--- config.mk ---
export PLATFORM = asap7
export DESIGN_NAME = jt900h_busctl
export DESIGN_NICKNAME = d
export VERILOG_FILES = /design/src/rtl/jt900h_pkg.sv /design/src/rtl/jt900h_waitcnt.sv /design/src/rtl/jt900h_busctl.sv
export SDC_FILE = /design/constraint.sdc
export NUM_CORES = 1
export LEC_CHECK = 0
export BUFFER_PORTS_ARGS = -buffer_cell BUFx2_ASAP7_75t_R
export CORE_ASPECT_RATIO = 1.5
export CORE_MARGIN = 0.5
export CORE_UTILIZATION = 40
export CORNER = TC
export CTS_CLUSTER_DIAMETER = 5
export DETAILED_ROUTE_END_ITERATION = 10
export GPL_TIMING_DRIVEN = 0
export PLACE_DENSITY = 0.79
export RECOVER_POWER = 50
export SLEW_MARGIN = 20
export SYNTH_ARGS = -nofsm -noshare
export SYNTH_HDL_FRONTEND = slang
export SYNTH_SLANG_ARGS = --single-unit
--- constraint.sdc ---
# times in ps, capacitances in fF
create_clock -name clk -period 270 [get_ports clk]
set_input_delay 54 -clock clk [delete_from_list [all_inputs] [get_ports clk]]
set_output_delay 54 -clock clk [all_outputs]
set_load 2 [all_outputs]
--- src/rtl/jt900h_pkg.sv ---
// Shared definitions for the JT900H bus controller: FSM states and chip-select codes.
package jt900h_pkg;

   typedef enum logic [1:0] {
      ST_IDLE   = 2'd0,
      ST_ACCESS = 2'd1,
      ST_DONE   = 2'd2
   } state_t;

   localparam logic [1:0] CS_RAM = 2'b01;
   localparam logic [1:0] CS_ROM = 2'b10;

   // Anything above the first 2 MB is ROM.
   function automatic logic is_rom(input logic [23:0] addr);
      return addr[23:21] != 3'd0;
   endfunction

endpackage

--- src/rtl/jt900h_waitcnt.sv ---
// Wait-state down-counter: loads a count, decrements while enabled, flags zero.
module jt900h_waitcnt #(
   parameter int W = 4
) (
   input  logic         clk,
   input  logic         rst,
   input  logic         load,
   input  logic [W-1:0] load_val,
   input  logic         en,
   output logic         zero
);

   logic [W-1:0] cnt;

   always_ff @(posedge clk) begin
      if (rst)
         cnt <= '0;
      else if (load)
         cnt <= load_val;
      else if (en && cnt != '0)
         cnt <= cnt - 1'b1;
   end

   assign zero = (cnt == '0);

endmodule

--- src/rtl/jt900h_busctl.sv ---
// JT900H external bus controller: IDLE/ACCESS/DONE sequencer with per-region wait states.
// Optional bus_wait timeout is enabled by defining JT900H_BUS_TIMEOUT_EN.
module jt900h_busctl
   import jt900h_pkg::*;
#(
   parameter int RAM_WAIT = 0,
   parameter int ROM_WAIT = 2
) (
   input  logic        clk,
   input  logic        rst,
   input  logic        cen,
   input  logic        cpu_req,
   input  logic [23:0] cpu_addr,
   input  logic [15:0] cpu_din,
   input  logic [1:0]  cpu_we,
   output logic [15:0] cpu_dout,
   output logic        cpu_ack,
   output logic [22:0] bus_addr,
   output logic [15:0] bus_dout,
   input  logic [15:0] bus_din,
   output logic        bus_rd,
   output logic [1:0]  bus_wr,
   output logic [1:0]  bus_cs,
   input  logic        bus_wait,
   output logic        bus_err
);

   state_t      st, nxt;
   logic [22:0] lat_addr;
   logic [15:0] lat_din;
   logic [1:0]  lat_we;
   logic        lat_rom;
   logic        accept, last, wait_zero, tmo_hit, in_access;
   logic [3:0]  wait_val;
   logic        unused_addr0;

   // Byte address bit 0 is not visible on a word-wide bus.
   assign unused_addr0 = cpu_addr[0];

   assign accept    = cen && (st == ST_IDLE) && cpu_req;
   assign in_access = (st == ST_ACCESS);
   assign wait_val  = is_rom(cpu_addr) ? 4'(ROM_WAIT) : 4'(RAM_WAIT);
   assign last      = in_access && wait_zero && (!bus_wait || tmo_hit);

   jt900h_waitcnt #(.W(4)) u_waitcnt (
      .clk      (clk),
      .rst      (rst),
      .load     (accept),
      .load_val (wait_val),
      .en       (cen && in_access),
      .zero     (wait_zero)
   );

   always_ff @(posedge clk) begin
      if (rst)
         st <= ST_IDLE;
      else if (cen)
         st <= nxt;
   end

   always_comb begin
      nxt = st;
      case (st)
         ST_IDLE:   if (cpu_req) nxt = ST_ACCESS;
         ST_ACCESS: if (last)    nxt = ST_DONE;
         ST_DONE:                nxt = ST_IDLE;
         default:                nxt = ST_IDLE;
      endcase
   end

   always_ff @(posedge clk) begin
      if (rst) begin
         lat_addr <= '0;
         lat_din  <= '0;
         lat_we   <= '0;
         lat_rom  <= 1'b0;
      end else if (accept) begin
         lat_addr <= cpu_addr[23:1];
         lat_din  <= cpu_din;
         lat_we   <= cpu_we;
         lat_rom  <= is_rom(cpu_addr);
      end
   end

   always_ff @(posedge clk) begin
      if (rst)
         cpu_dout <= '0;
      else if (cen && last && lat_we == 2'b00)
         cpu_dout <= tmo_hit ? 16'hFFFF : bus_din;
   end

`ifdef JT900H_BUS_TIMEOUT_EN
   logic [7:0] tmo_cnt;
   logic       err_q;

   // Only cycles stretched by bus_wait count towards the timeout.
   assign tmo_hit = in_access && wait_zero && bus_wait && (tmo_cnt == 8'hFF);

   always_ff @(posedge clk) begin
      if (rst) begin
         tmo_cnt <= '0;
         err_q   <= 1'b0;
      end else if (cen) begin
         if (accept)
            tmo_cnt <= '0;
         else if (in_access && wait_zero && bus_wait && tmo_cnt != 8'hFF)
            tmo_cnt <= tmo_cnt + 8'd1;
         if (tmo_hit)
            err_q <= 1'b1;
      end
   end

   assign bus_err = err_q;
`else
   assign tmo_hit = 1'b0;
   assign bus_err = 1'b0;
`endif

   assign cpu_ack  = (st == ST_DONE);
   assign bus_cs   = in_access ? (lat_rom ? CS_ROM : CS_RAM) : 2'b00;
   assign bus_rd   = in_access && (lat_we == 2'b00);
   assign bus_wr   = in_access ? lat_we : 2'b00;
   assign bus_addr = lat_addr;
   assign bus_dout = lat_din;

endmodule

==> impl_metrics.yaml, run 1 <==
floorplan:
  core_area_um2: 94.30
  die_height_um: 13.05
  die_area_um2: 117.8
  start_util_pct: 41.03
  rows: 44
  io_pins: 125
  floorplan.die.width_um: 9.030
sta:
  slew_headroom_pct: 78.07
  setup_viol: 0
  fin_worst_skew_ps: 3.690
  finalHoldViolCount: 0
  drv_slew: 0
  fin_crit_sh_pct: 96.55
  fin_crit_ps: 260.7
  rsz0062_at_grt: "false"
  worst_pin_slew_ps: 70.17
  max_freq_mhz: 3836
  holdWs_ps: 21.86
grt:
  grt_start_max_net_pins: 11
  grt_pass1_wl_mm: 1.253
  grt_pass1_vias: 3023
  grt_usage_pct: 8.707
  globalRouteOverflowTotal: 0
drt:
  dr_total_vias: 3073
  drt-wirelength-per-cell_um: 1.543
  viasPerCell: 5.798
  drt-initial-drc-count: 97
  drtAntennaViolNets: 0
  drc: 0
  finalWirelength_um: 818
  dr.pass1.iters: 2
pwr:
  power.leakage_nw: 48.16
  comb_power_share_pct: 21.4
  ir_drop_v: 0.002699
  internal_power_w: 0.0004718
  power.total_w: 0.0006495
  p_per_area_nw_per_um2: 12430
  netSwitchingPower_w: 0.0001777
  pwr-share-seq_pct: 49.5
  power.share.switching_pct: 27.35
  p_clk_share_pct: 29.0
layout:
  fin_util_pct: 55.41
  antenna-diode-count: 0
  syn2layout_area_growth_pct: 35.04
  seq_area_um2: 18.66
  fin_cells: 530
  nNetsFinal: 500
  fillers: 512
  multi_input_area_um2: 15.41
  drive_gt1_share_pct: 52.94
run:
  drv_cap: 0
cts:
  cts_sinks: 64
  clk_latency_ps: 62
  cts.reportedPaths.clkPinSlew_ps: 21
  tritoncts: "done"
  cts_buffers: 9
  clk_path_buf_depth: 2
  htree_num_levels: 3
  cts_root_buf: "BUFx4"
  hold_buffers: 0
synthesis:
  synthArstFlopShare_pct: 0
  synthDistinctLibCells: 25
  syn_inst: 299
  ys.flop_type: "DFFHQNx1"
  syn_area_um2: 38.70
  ys_seq_area_share_pct: 48.23
  yosys_warnings: 1
  synth_nets: 362
  syn_area_per_cell_um2: 0.1294
  synth-seq-cells: 64
placed_design:
  place.gp.congestion: 0.5402
  port_buffers: 122
  dpl.hpwl_um: 620.5
  dp_cells: 509
worst_setup_path:
  critical_path_class: "flop to flop"
  crit_fanout: 10
  endpoint_kind: "flop"
  arrival_ps: 317
  cp-start-kind: "flop"
  required_ps: 326
outcome:
  status: "finished clean"
worst_hold_path:
  hp-class: "input port to flop"
[layout make-up]
cell class / count / share of cell area (%)
Sequential cell: 64 / 35.71
Multi-Input combinational cell: 148 / 29.49
Tap cell: 88 / 4.911
Timing Repair Buffer: 128 / 18.05
Inverter: 64 / 5.441
Clock inverter: 2 / 0.2790
Clock buffer: 14 / 2.706
Tie cell: 1 / 0.08371
Buffer: 21 / 3.320
[layout by cell type, fill, tap and decap left out, drive strengths merged]
cell	instances
TIELO	1
NAND2	44
OR4	2
OR2	1
DFFHQN	64
AND3	5
INV	66
OR3	1
OR5	1
AOI211	1
BUF	163
NOR2	5
OAI21	1
AND2	3
AND4	3
AO32	1
NAND3	2
OA21	2
AND5	1
AO21	16
OA211	59
[stage by stage]
step / worst slack [ps] / instance area (um2) / TNS [ps]
after detailed placement: -2.714 / 50.16 / -20.76
after global routing: 0.1728 / 52.25 / 0
after floorplan: 11.24 / 38.70 / 0
after global placement: -1.176 / 50.16 / -7.394
after CTS: 0.5689 / 52.37 / 0
final: 9.325 / 52.25 / 0
[state kept, by name, summed over array words and instances (netlist names)]
name	count
lat_rom	1
cpu_dout	16
st	2
bus_addr	23
lat_we	2
u_waitcnt.cnt	4
bus_dout	16
[critical path, cell delays in order, from the launching register on]
cell	delay (ps)
DFFHQNx1	63
INVx3	21
OR4x1	40
BUFx3	23
BUFx6f	24
OR4x1	44
OA211x2	38
[power by group through the flow]
stage | clock, W | sequential (W) | combinational [W]
6_report | 0.000189 | 0.000322 | 0.000139
5_1_grt | 0.000202 | 0.000323 | 0.000146
4_1_cts | 0.000191 | 0.000322 | 0.000141
3_5_place_dp | 0 | 0.000334 | 0.000134
3_3_place_gp | 0 | 0.000333 | 0.000133
2_1_floorplan | 0 | 0.000332 | 0.0000901
[synthesized netlist by cell type, types with 2 or more instances]
| library cell | instances | area share [%] |
|---|---|---|
| AND2x2 | 3 | 0.68 |
| AND3x1 | 5 | 1.1 |
| AND4x1 | 3 | 0.79 |
| AO21x1 | 16 | 3.6 |
| BUFx2 | 16 | 3.0 |
| BUFx3 | 4 | 0.90 |
| BUFx6f | 2 | 0.75 |
| DFFHQNx1 | 64 | 48 |
| INVx1 | 62 | 7.0 |
| INVx2 | 2 | 0.30 |
| NAND2x1 | 43 | 9.7 |
| NAND3x1 | 2 | 0.83 |
| NOR2x1 | 5 | 1.1 |
| OA211x2 | 59 | 18 |
| OA21x2 | 2 | 0.53 |
| OR4x1 | 2 | 0.53 |
[metal layers]
| layer | GRT usage, % | vias to the layer above | wire length, um |
|---|---|---|---|
| M7 | 0 | - | 0 |
| M6 | 0 | 0 | 0 |
| M5 | 4.720 | 2 | 56 |
| M4 | 4.003 | 79 | 85 |
| M3 | 16.84 | 181 | 389 |
| M2 | 17.27 | 1557 | 286 |
| M1 | - | 1254 | - |
[cell families after synthesis]
kind of cell / Yosys count / share of synthesized area, %
other: 1 / 0.1130
AO/OA/AOI/OAI: 80 / 22.98
flip-flops: 64 / 48.23
buffers and inverters: 86 / 11.98
AND/OR/NAND/NOR: 68 / 16.69
[worst paths after layout]
| path | slack (ps) | depth (start not counted) | end | from |
|---|---|---|---|---|
| max | 9 | 6 | lat_rom | st[0] |
| min | 22 | 2 | bus_dout[14] | cpu_din[14] |
| min reg2reg | 53 | 1 | u_waitcnt.cnt[3] | u_waitcnt.cnt[3] |
| max reg2reg | 9 | 6 | lat_rom | st[0] |
[what timing repair did]
action                                  4_1_cts  5_1_grt
endpoints found under the setup margin       13        8
setup buffers                                 6        0
pin swaps                                     1        2
gates resized for setup                       4        2
Note: power is estimated with default switching activity, not from simulation.
==> inputs of run 2 (changes only) <==
Settings changed: ABC_AREA set to 1, PLACE_DENSITY 0.79 to 0.75.
Clock period 270 ps to 280 ps, I/O delays scaled along.
==> impl_metrics.yaml, run 2 <==
outcome:
  status: "finished clean"
worst_hold_path:
  hold_depth: 2
  worstHoldStart: "cpu_addr[6]"
  hp-class: "input port to flop"
  min_to: "bus_addr[5]"
floorplan:
  floorplan.die.width_um: 9.628
  die_area_um2: 134.2
  die_height_um: 13.94
  io_pins: 125
  rows: 47
  start_util_pct: 41.00
  core_area_um2: 109.0
pwr:
  pwr-share-seq_pct: 42.8
  comb_power_share_pct: 19.8
  internal_power_w: 0.0005128
  power.leakage_nw: 56.29
  power.share.switching_pct: 26.11
  p_per_area_nw_per_um2: 11750
  p_clk_share_pct: 37.3
  netSwitchingPower_w: 0.0001812
  power.total_w: 0.0006941
  ir_drop_v: 0.002692
worst_setup_path:
  cp_num_buf_inv: 4
  required_ps: 328
  critPathSlowestCell: "DFFHQNx1"
  crit_fanout: 10
  arrival_ps: 320
  r2r-end: "cpu_dout[7]"
  worstPathCellList: "BUFx6f, BUFx2, BUFx3, NAND3x1, NOR2x1, BUFx6f, NAND3x1, AOI21x1"
  critPathMaxStageDelay_ps: 56
  r2r_slack_ps: 8
  timing.rr.start: "st[1]"
  cp-start-kind: "flop"
  critical_path_class: "flop to flop"
  r2r_cells: 8
  cp_top_family: "buffers and inverters"
  endpoint_kind: "flop"
cts:
  clk_latency_ps: 61
  tritoncts: "done"
  clk_path_buf_depth: 2
  cts.reportedPaths.clkPinSlew_ps: 22
  cts_buffers: 9
  cts_sinks: 64
  htree_num_levels: 3
  cts_root_buf: "BUFx4"
run:
  drv_cap: 0
sta:
  fin_crit_sh_pct: 97.08
  setup_viol: 0
  finalHoldViolCount: 0
  worst_pin_slew_ps: 109.6
  rsz0062_at_grt: "false"
  slew_headroom_pct: 65.75
  drv_slew: 0
  max_freq_mhz: 3679
  fin_worst_skew_ps: 3.451
  fin_crit_ps: 271.8
synthesis:
  synth_top_area_share_pct: 41.78
  synth-seq-cells: 64
  synth-compound-area-share_pct: 30.97
  synth_most_common_cell: "OA21x2"
  syn_area_um2: 44.67
  synth-simple-area-share_pct: 14.92
  syn_inst: 337
  synthDistinctLibCells: 25
  synth_top_area_cell: "DFFHQNx1"
  syn_area_per_cell_um2: 0.1326
  synthTopCellsByArea: "DFFHQNx1 (42%), OA21x2 (18%), AOI21x1 (6.5%)"
  synth_nets: 400
  synthArstFlopShare_pct: 0
  synth_top_cells_by_count: "OA21x2 (79), DFFHQNx1 (64), INVx1 (61)"
  synth_comb_area_leader: "compound AO/OA/AOI/OAI gates"
  ys.flop_type: "DFFHQNx1"
  synthAdderAreaFrac_pct: 0
  synth_xor_area_share_pct: 0.3590
  ys_seq_area_share_pct: 41.78
  yosys_warnings: 1
placed_design:
  place.gp.congestion: 0.5458
  port_buffers: 120
  dpl.hpwl_um: 690.5
layout:
  final_cell_mix: "BUFx2 (131), OA21x2 (79), DFFHQNx1 (63)"
  largest_reg_flops: 23
  fillers: 580
  layout_commonest_cell: "BUFx2"
  nNetsFinal: 538
  syn2layout_area_growth_pct: 32.18
  drive_gt1_share_pct: 53.96
  antenna-diode-count: 0
  fin_util_pct: 54.20
grt:
  grt_pass1_vias: 3275
  grt_start_max_net_pins: 12
  gr-usage-m2_pct: 16.41
  globalRouteOverflowTotal: 0
  grt_pass1_wl_mm: 1.418
  busiest_layer: "M3"
  use_m3_pct: 16.42
  use_m4_pct: 4.356
  grt_usage_pct: 8.290
drt:
  dr_total_vias: 3198
  dr.pass1.iters: 2
  drt-initial-drc-count: 27
  viasPerCell: 5.571
  drc: 0
  drt-wirelength-per-cell_um: 1.502
  drtAntennaViolNets: 0
  finalWirelength_um: 862
[run 2: per-layer routing]
| metal | vias to the layer above | wire (um) |
|---|---|---|
| M5 | 0 | 43 |
| M7 | - | 0 |
| M3 | 172 | 415 |
| M4 | 59 | 92 |
| M2 | 1612 | 311 |
| M6 | 0 | 0 |
| M1 | 1355 | - |
[run 2: worst register-to-register path, stage delays in order (launching register included)]
cell      delay, ps
DFFHQNx1         56
BUFx6f           23
BUFx2            21
BUFx3            17
NAND3x1          11
NOR2x1           55
BUFx6f           44
NAND3x1          17
AOI21x1          14
[run 2: layout make-up]
type / count / area, um2 / area share (%)
Clock inverter: 1 / 0.1021 / 0.1728
Buffer: 23 / 2.377 / 4.025
Timing Repair Buffer: 127 / 9.360 / 15.85
Inverter: 64 / 2.945 / 4.988
Multi-Input combinational cell: 185 / 20.54 / 34.79
Clock buffer: 15 / 2.260 / 3.827
Tap cell: 94 / 2.741 / 4.642
Tie cell: 1 / 0.04374 / 0.07407
Sequential cell: 64 / 18.68 / 31.63
[run 2: per-stage QoR]
stage / hold slack (ps) / TNS (ps) / std cells / setup WS [ps] / cell area, um2
3_5_place_dp: 59.00 / 0 / 551 / 35.54 / 56.16
3_3_place_gp: 57.94 / 0 / 551 / 37.34 / 56.16
4_1_cts: 13.35 / -0.3037 / 567 / -0.3037 / 58.55
6_report: 15.25 / 0 / 574 / 8.166 / 59.05
2_1_floorplan: 54.69 / 0 / 337 / 49.64 / 44.67
5_1_grt: 10.90 / 0 / 574 / 0.4027 / 59.05
[run 2: how the worst max path moves through the flow]
stage,cells past startpoint,to,startpoint
after global placement,6,cpu_dout[12],u_waitcnt.cnt[0]
final,8,cpu_dout[7],st[1]
after floorplan,7,cpu_dout[10],st[0]
after CTS,4,bus_wr[1],st[0]
after global routing,5,bus_rd,st[1]
after detailed placement,6,cpu_dout[7],u_waitcnt.cnt[0]
[run 2: logic make-up (layout without fill, tap and decap cells)]
group                  count (synthesis)  after routing
AO/OA/AOI/OAI                        128            128
AND/OR/NAND/NOR                       56             56
other                                  1              1
buffers and inverters                 87            230
XOR/XNOR                               1              1
flip-flops                            64             64
[run 2: repair_timing]
action / in CTS / in global routing
gates resized for setup: 2 / 1
hold buffers: 0 / 0
endpoints found under the setup margin: 4 / 4
pin swaps: 0 / 1
setup buffers: 0 / 7
[run 2: power groups by stage]
stage / logic (W) / clock network [W] / registers [W]
2_1_floorplan: 0.0000974 / 0 / 0.000308
3_3_place_gp: 0.000136 / 0 / 0.000308
3_5_place_dp: 0.000137 / 0 / 0.000308
4_1_cts: 0.000137 / 0.000264 / 0.000297
5_1_grt: 0.000144 / 0.000272 / 0.000298
6_report: 0.000138 / 0.000259 / 0.000297
==> inputs of run 3 (changes only) <==
Settings changed: CORE_UTILIZATION 40 to 50, PLACE_DENSITY 0.75 to 0.88.
==> impl_metrics.yaml, run 3 (synthesis gave the netlist of run 2 again) <==
floorplan:
  rows: 42
  io_pins: 125
  die_height_um: 12.58
  start_util_pct: 51.37
  die_area_um2: 109.6
  floorplan.die.width_um: 8.717
  core_area_um2: 86.96
grt:
  grt_pass1_wl_mm: 1.360
  grt_pass1_vias: 3229
  grt_start_max_net_pins: 12
  globalRouteOverflowTotal: 0
  grt_usage_pct: 9.383
sta:
  holdWs_ps: 14.73
  drv_slew: 0
  slew_headroom_pct: 66.80
  worst_pin_slew_ps: 106.2
  fin_crit_ps: 272.1
  fin_setup_tns_ps: 0
  finalHoldViolCount: 0
  fin_worst_skew_ps: 3.702
  max_freq_mhz: 3675
  fin_crit_sh_pct: 97.19
  setup_viol: 0
placed_design:
  dp_cells: 541
  dpl.hpwl_um: 664.8
  port_buffers: 120
  place.gp.congestion: 0.5608
layout:
  seq_area_um2: 18.68
  fillers: 435
  antenna-diode-count: 0
  syn2layout_area_growth_pct: 29.18
  fin_util_pct: 66.36
  fin_cells: 561
  multi_input_area_um2: 20.48
  final_cell_mix: "BUFx2 (132), OA21x2 (79), DFFHQNx1 (63)"
  drive_gt1_share_pct: 53.67
  largest_reg_flops: 23
  layout_commonest_cell: "BUFx2"
  nNetsFinal: 535
cts:
  cts_buffers: 9
  clk_latency_ps: 61
  clk_path_buf_depth: 2
  cts.reportedPaths.clkPinSlew_ps: 23
  tritoncts: "done"
  cts_sinks: 64
  htree_num_levels: 3
  cts_root_buf: "BUFx4"
worst_setup_path:
  timing.rr.start: "u_waitcnt.cnt[1]"
  required_ps: 224
  endpoint_kind: "output pin"
  critical_path_class: "flop to output pin"
  arrival_ps: 216
  cp-start-kind: "flop"
  crit_fanout: 6
  crit_start: "st[0]"
run:
  drv_cap: 0
pwr:
  power.leakage_nw: 54.48
  power.total_w: 0.0006211
  ir_drop_v: 0.004129
  p_per_area_nw_per_um2: 10760
drt:
  drt-wirelength-per-cell_um: 1.453
  drtAntennaViolNets: 0
  dr_total_vias: 3255
  drc: 0
  wl_m2_um: 289
  viasPerCell: 5.802
  m4_length_um: 86
  route.m3.wl_um: 408
  drt-initial-drc-count: 33
  finalWirelength_um: 815
  dr.pass1.iters: 3
worst_hold_path:
  hp-class: "input port to flop"
  worstHoldStart: "cpu_din[14]"
outcome:
  status: "finished clean"
run 3: path summary, 6_finish.rpt:
path / to / slack [ps] / cells after the start
max reg2reg: cpu_dout[12] / 10 / 6
max: bus_wr[1] / 8 / 4
min reg2reg: lat_rom / 59 / 1
min: bus_dout[14] / 15 / 2
run 3: where the power goes:
| group | leakage, nW | internal, W | switching (W) |
|---|---|---|---|
| sequential | 14.3 | 0.000290 | 0.00000712 |
| combinational | 38.2 | 0.0000647 | 0.0000710 |
| clock | 1.94 | 0.0000889 | 0.0000993 |
run 3: repair_timing:
action | in CTS | in global routing
endpoints found under the setup margin | 4 | 4
resized for setup | 2 | 0
setup buffers | 0 | 4
hold buffers | 0 | 0
pin swaps | 0 | 0
run 3: per-layer routing:
layer / global-route usage [%] / part of all wire [%] / up-vias
M5: 3.221 / 3.8 / 0
M6: 0 / 0 / 0
M1: - / - / 1349
M4: 4.518 / 11 / 52
M7: 0 / 0 / -
M3: 19.42 / 50 / 207
M2: 18.54 / 35 / 1647
run 3: layout make-up:
class,count,share of cell area [%]
multi-input cells,185,35.50
flip-flops and latches,64,32.36
repair buffers,124,15.77
inverters,64,5.104
well taps,84,4.245
plain buffers,23,4.118
clock buffers,12,2.274
clock inverters,4,0.5558
tie cells,1,0.07580
run 3: through the flow:
stage               worst slack (ps)  cell area (um2)
global route                -0.02068            57.71
CTS                           0.6761            57.53
global placement               37.73            55.87
finish                         7.873            57.71
floorplan                      49.64            44.67
detailed placement             35.77            55.87
run 3: worst max-delay path: stages, from the launching register on:
cell      delay [ps]
DFFHQNx2          69
INVx4             18
NAND2x2           26
NOR2x1            16
BUFx2             25
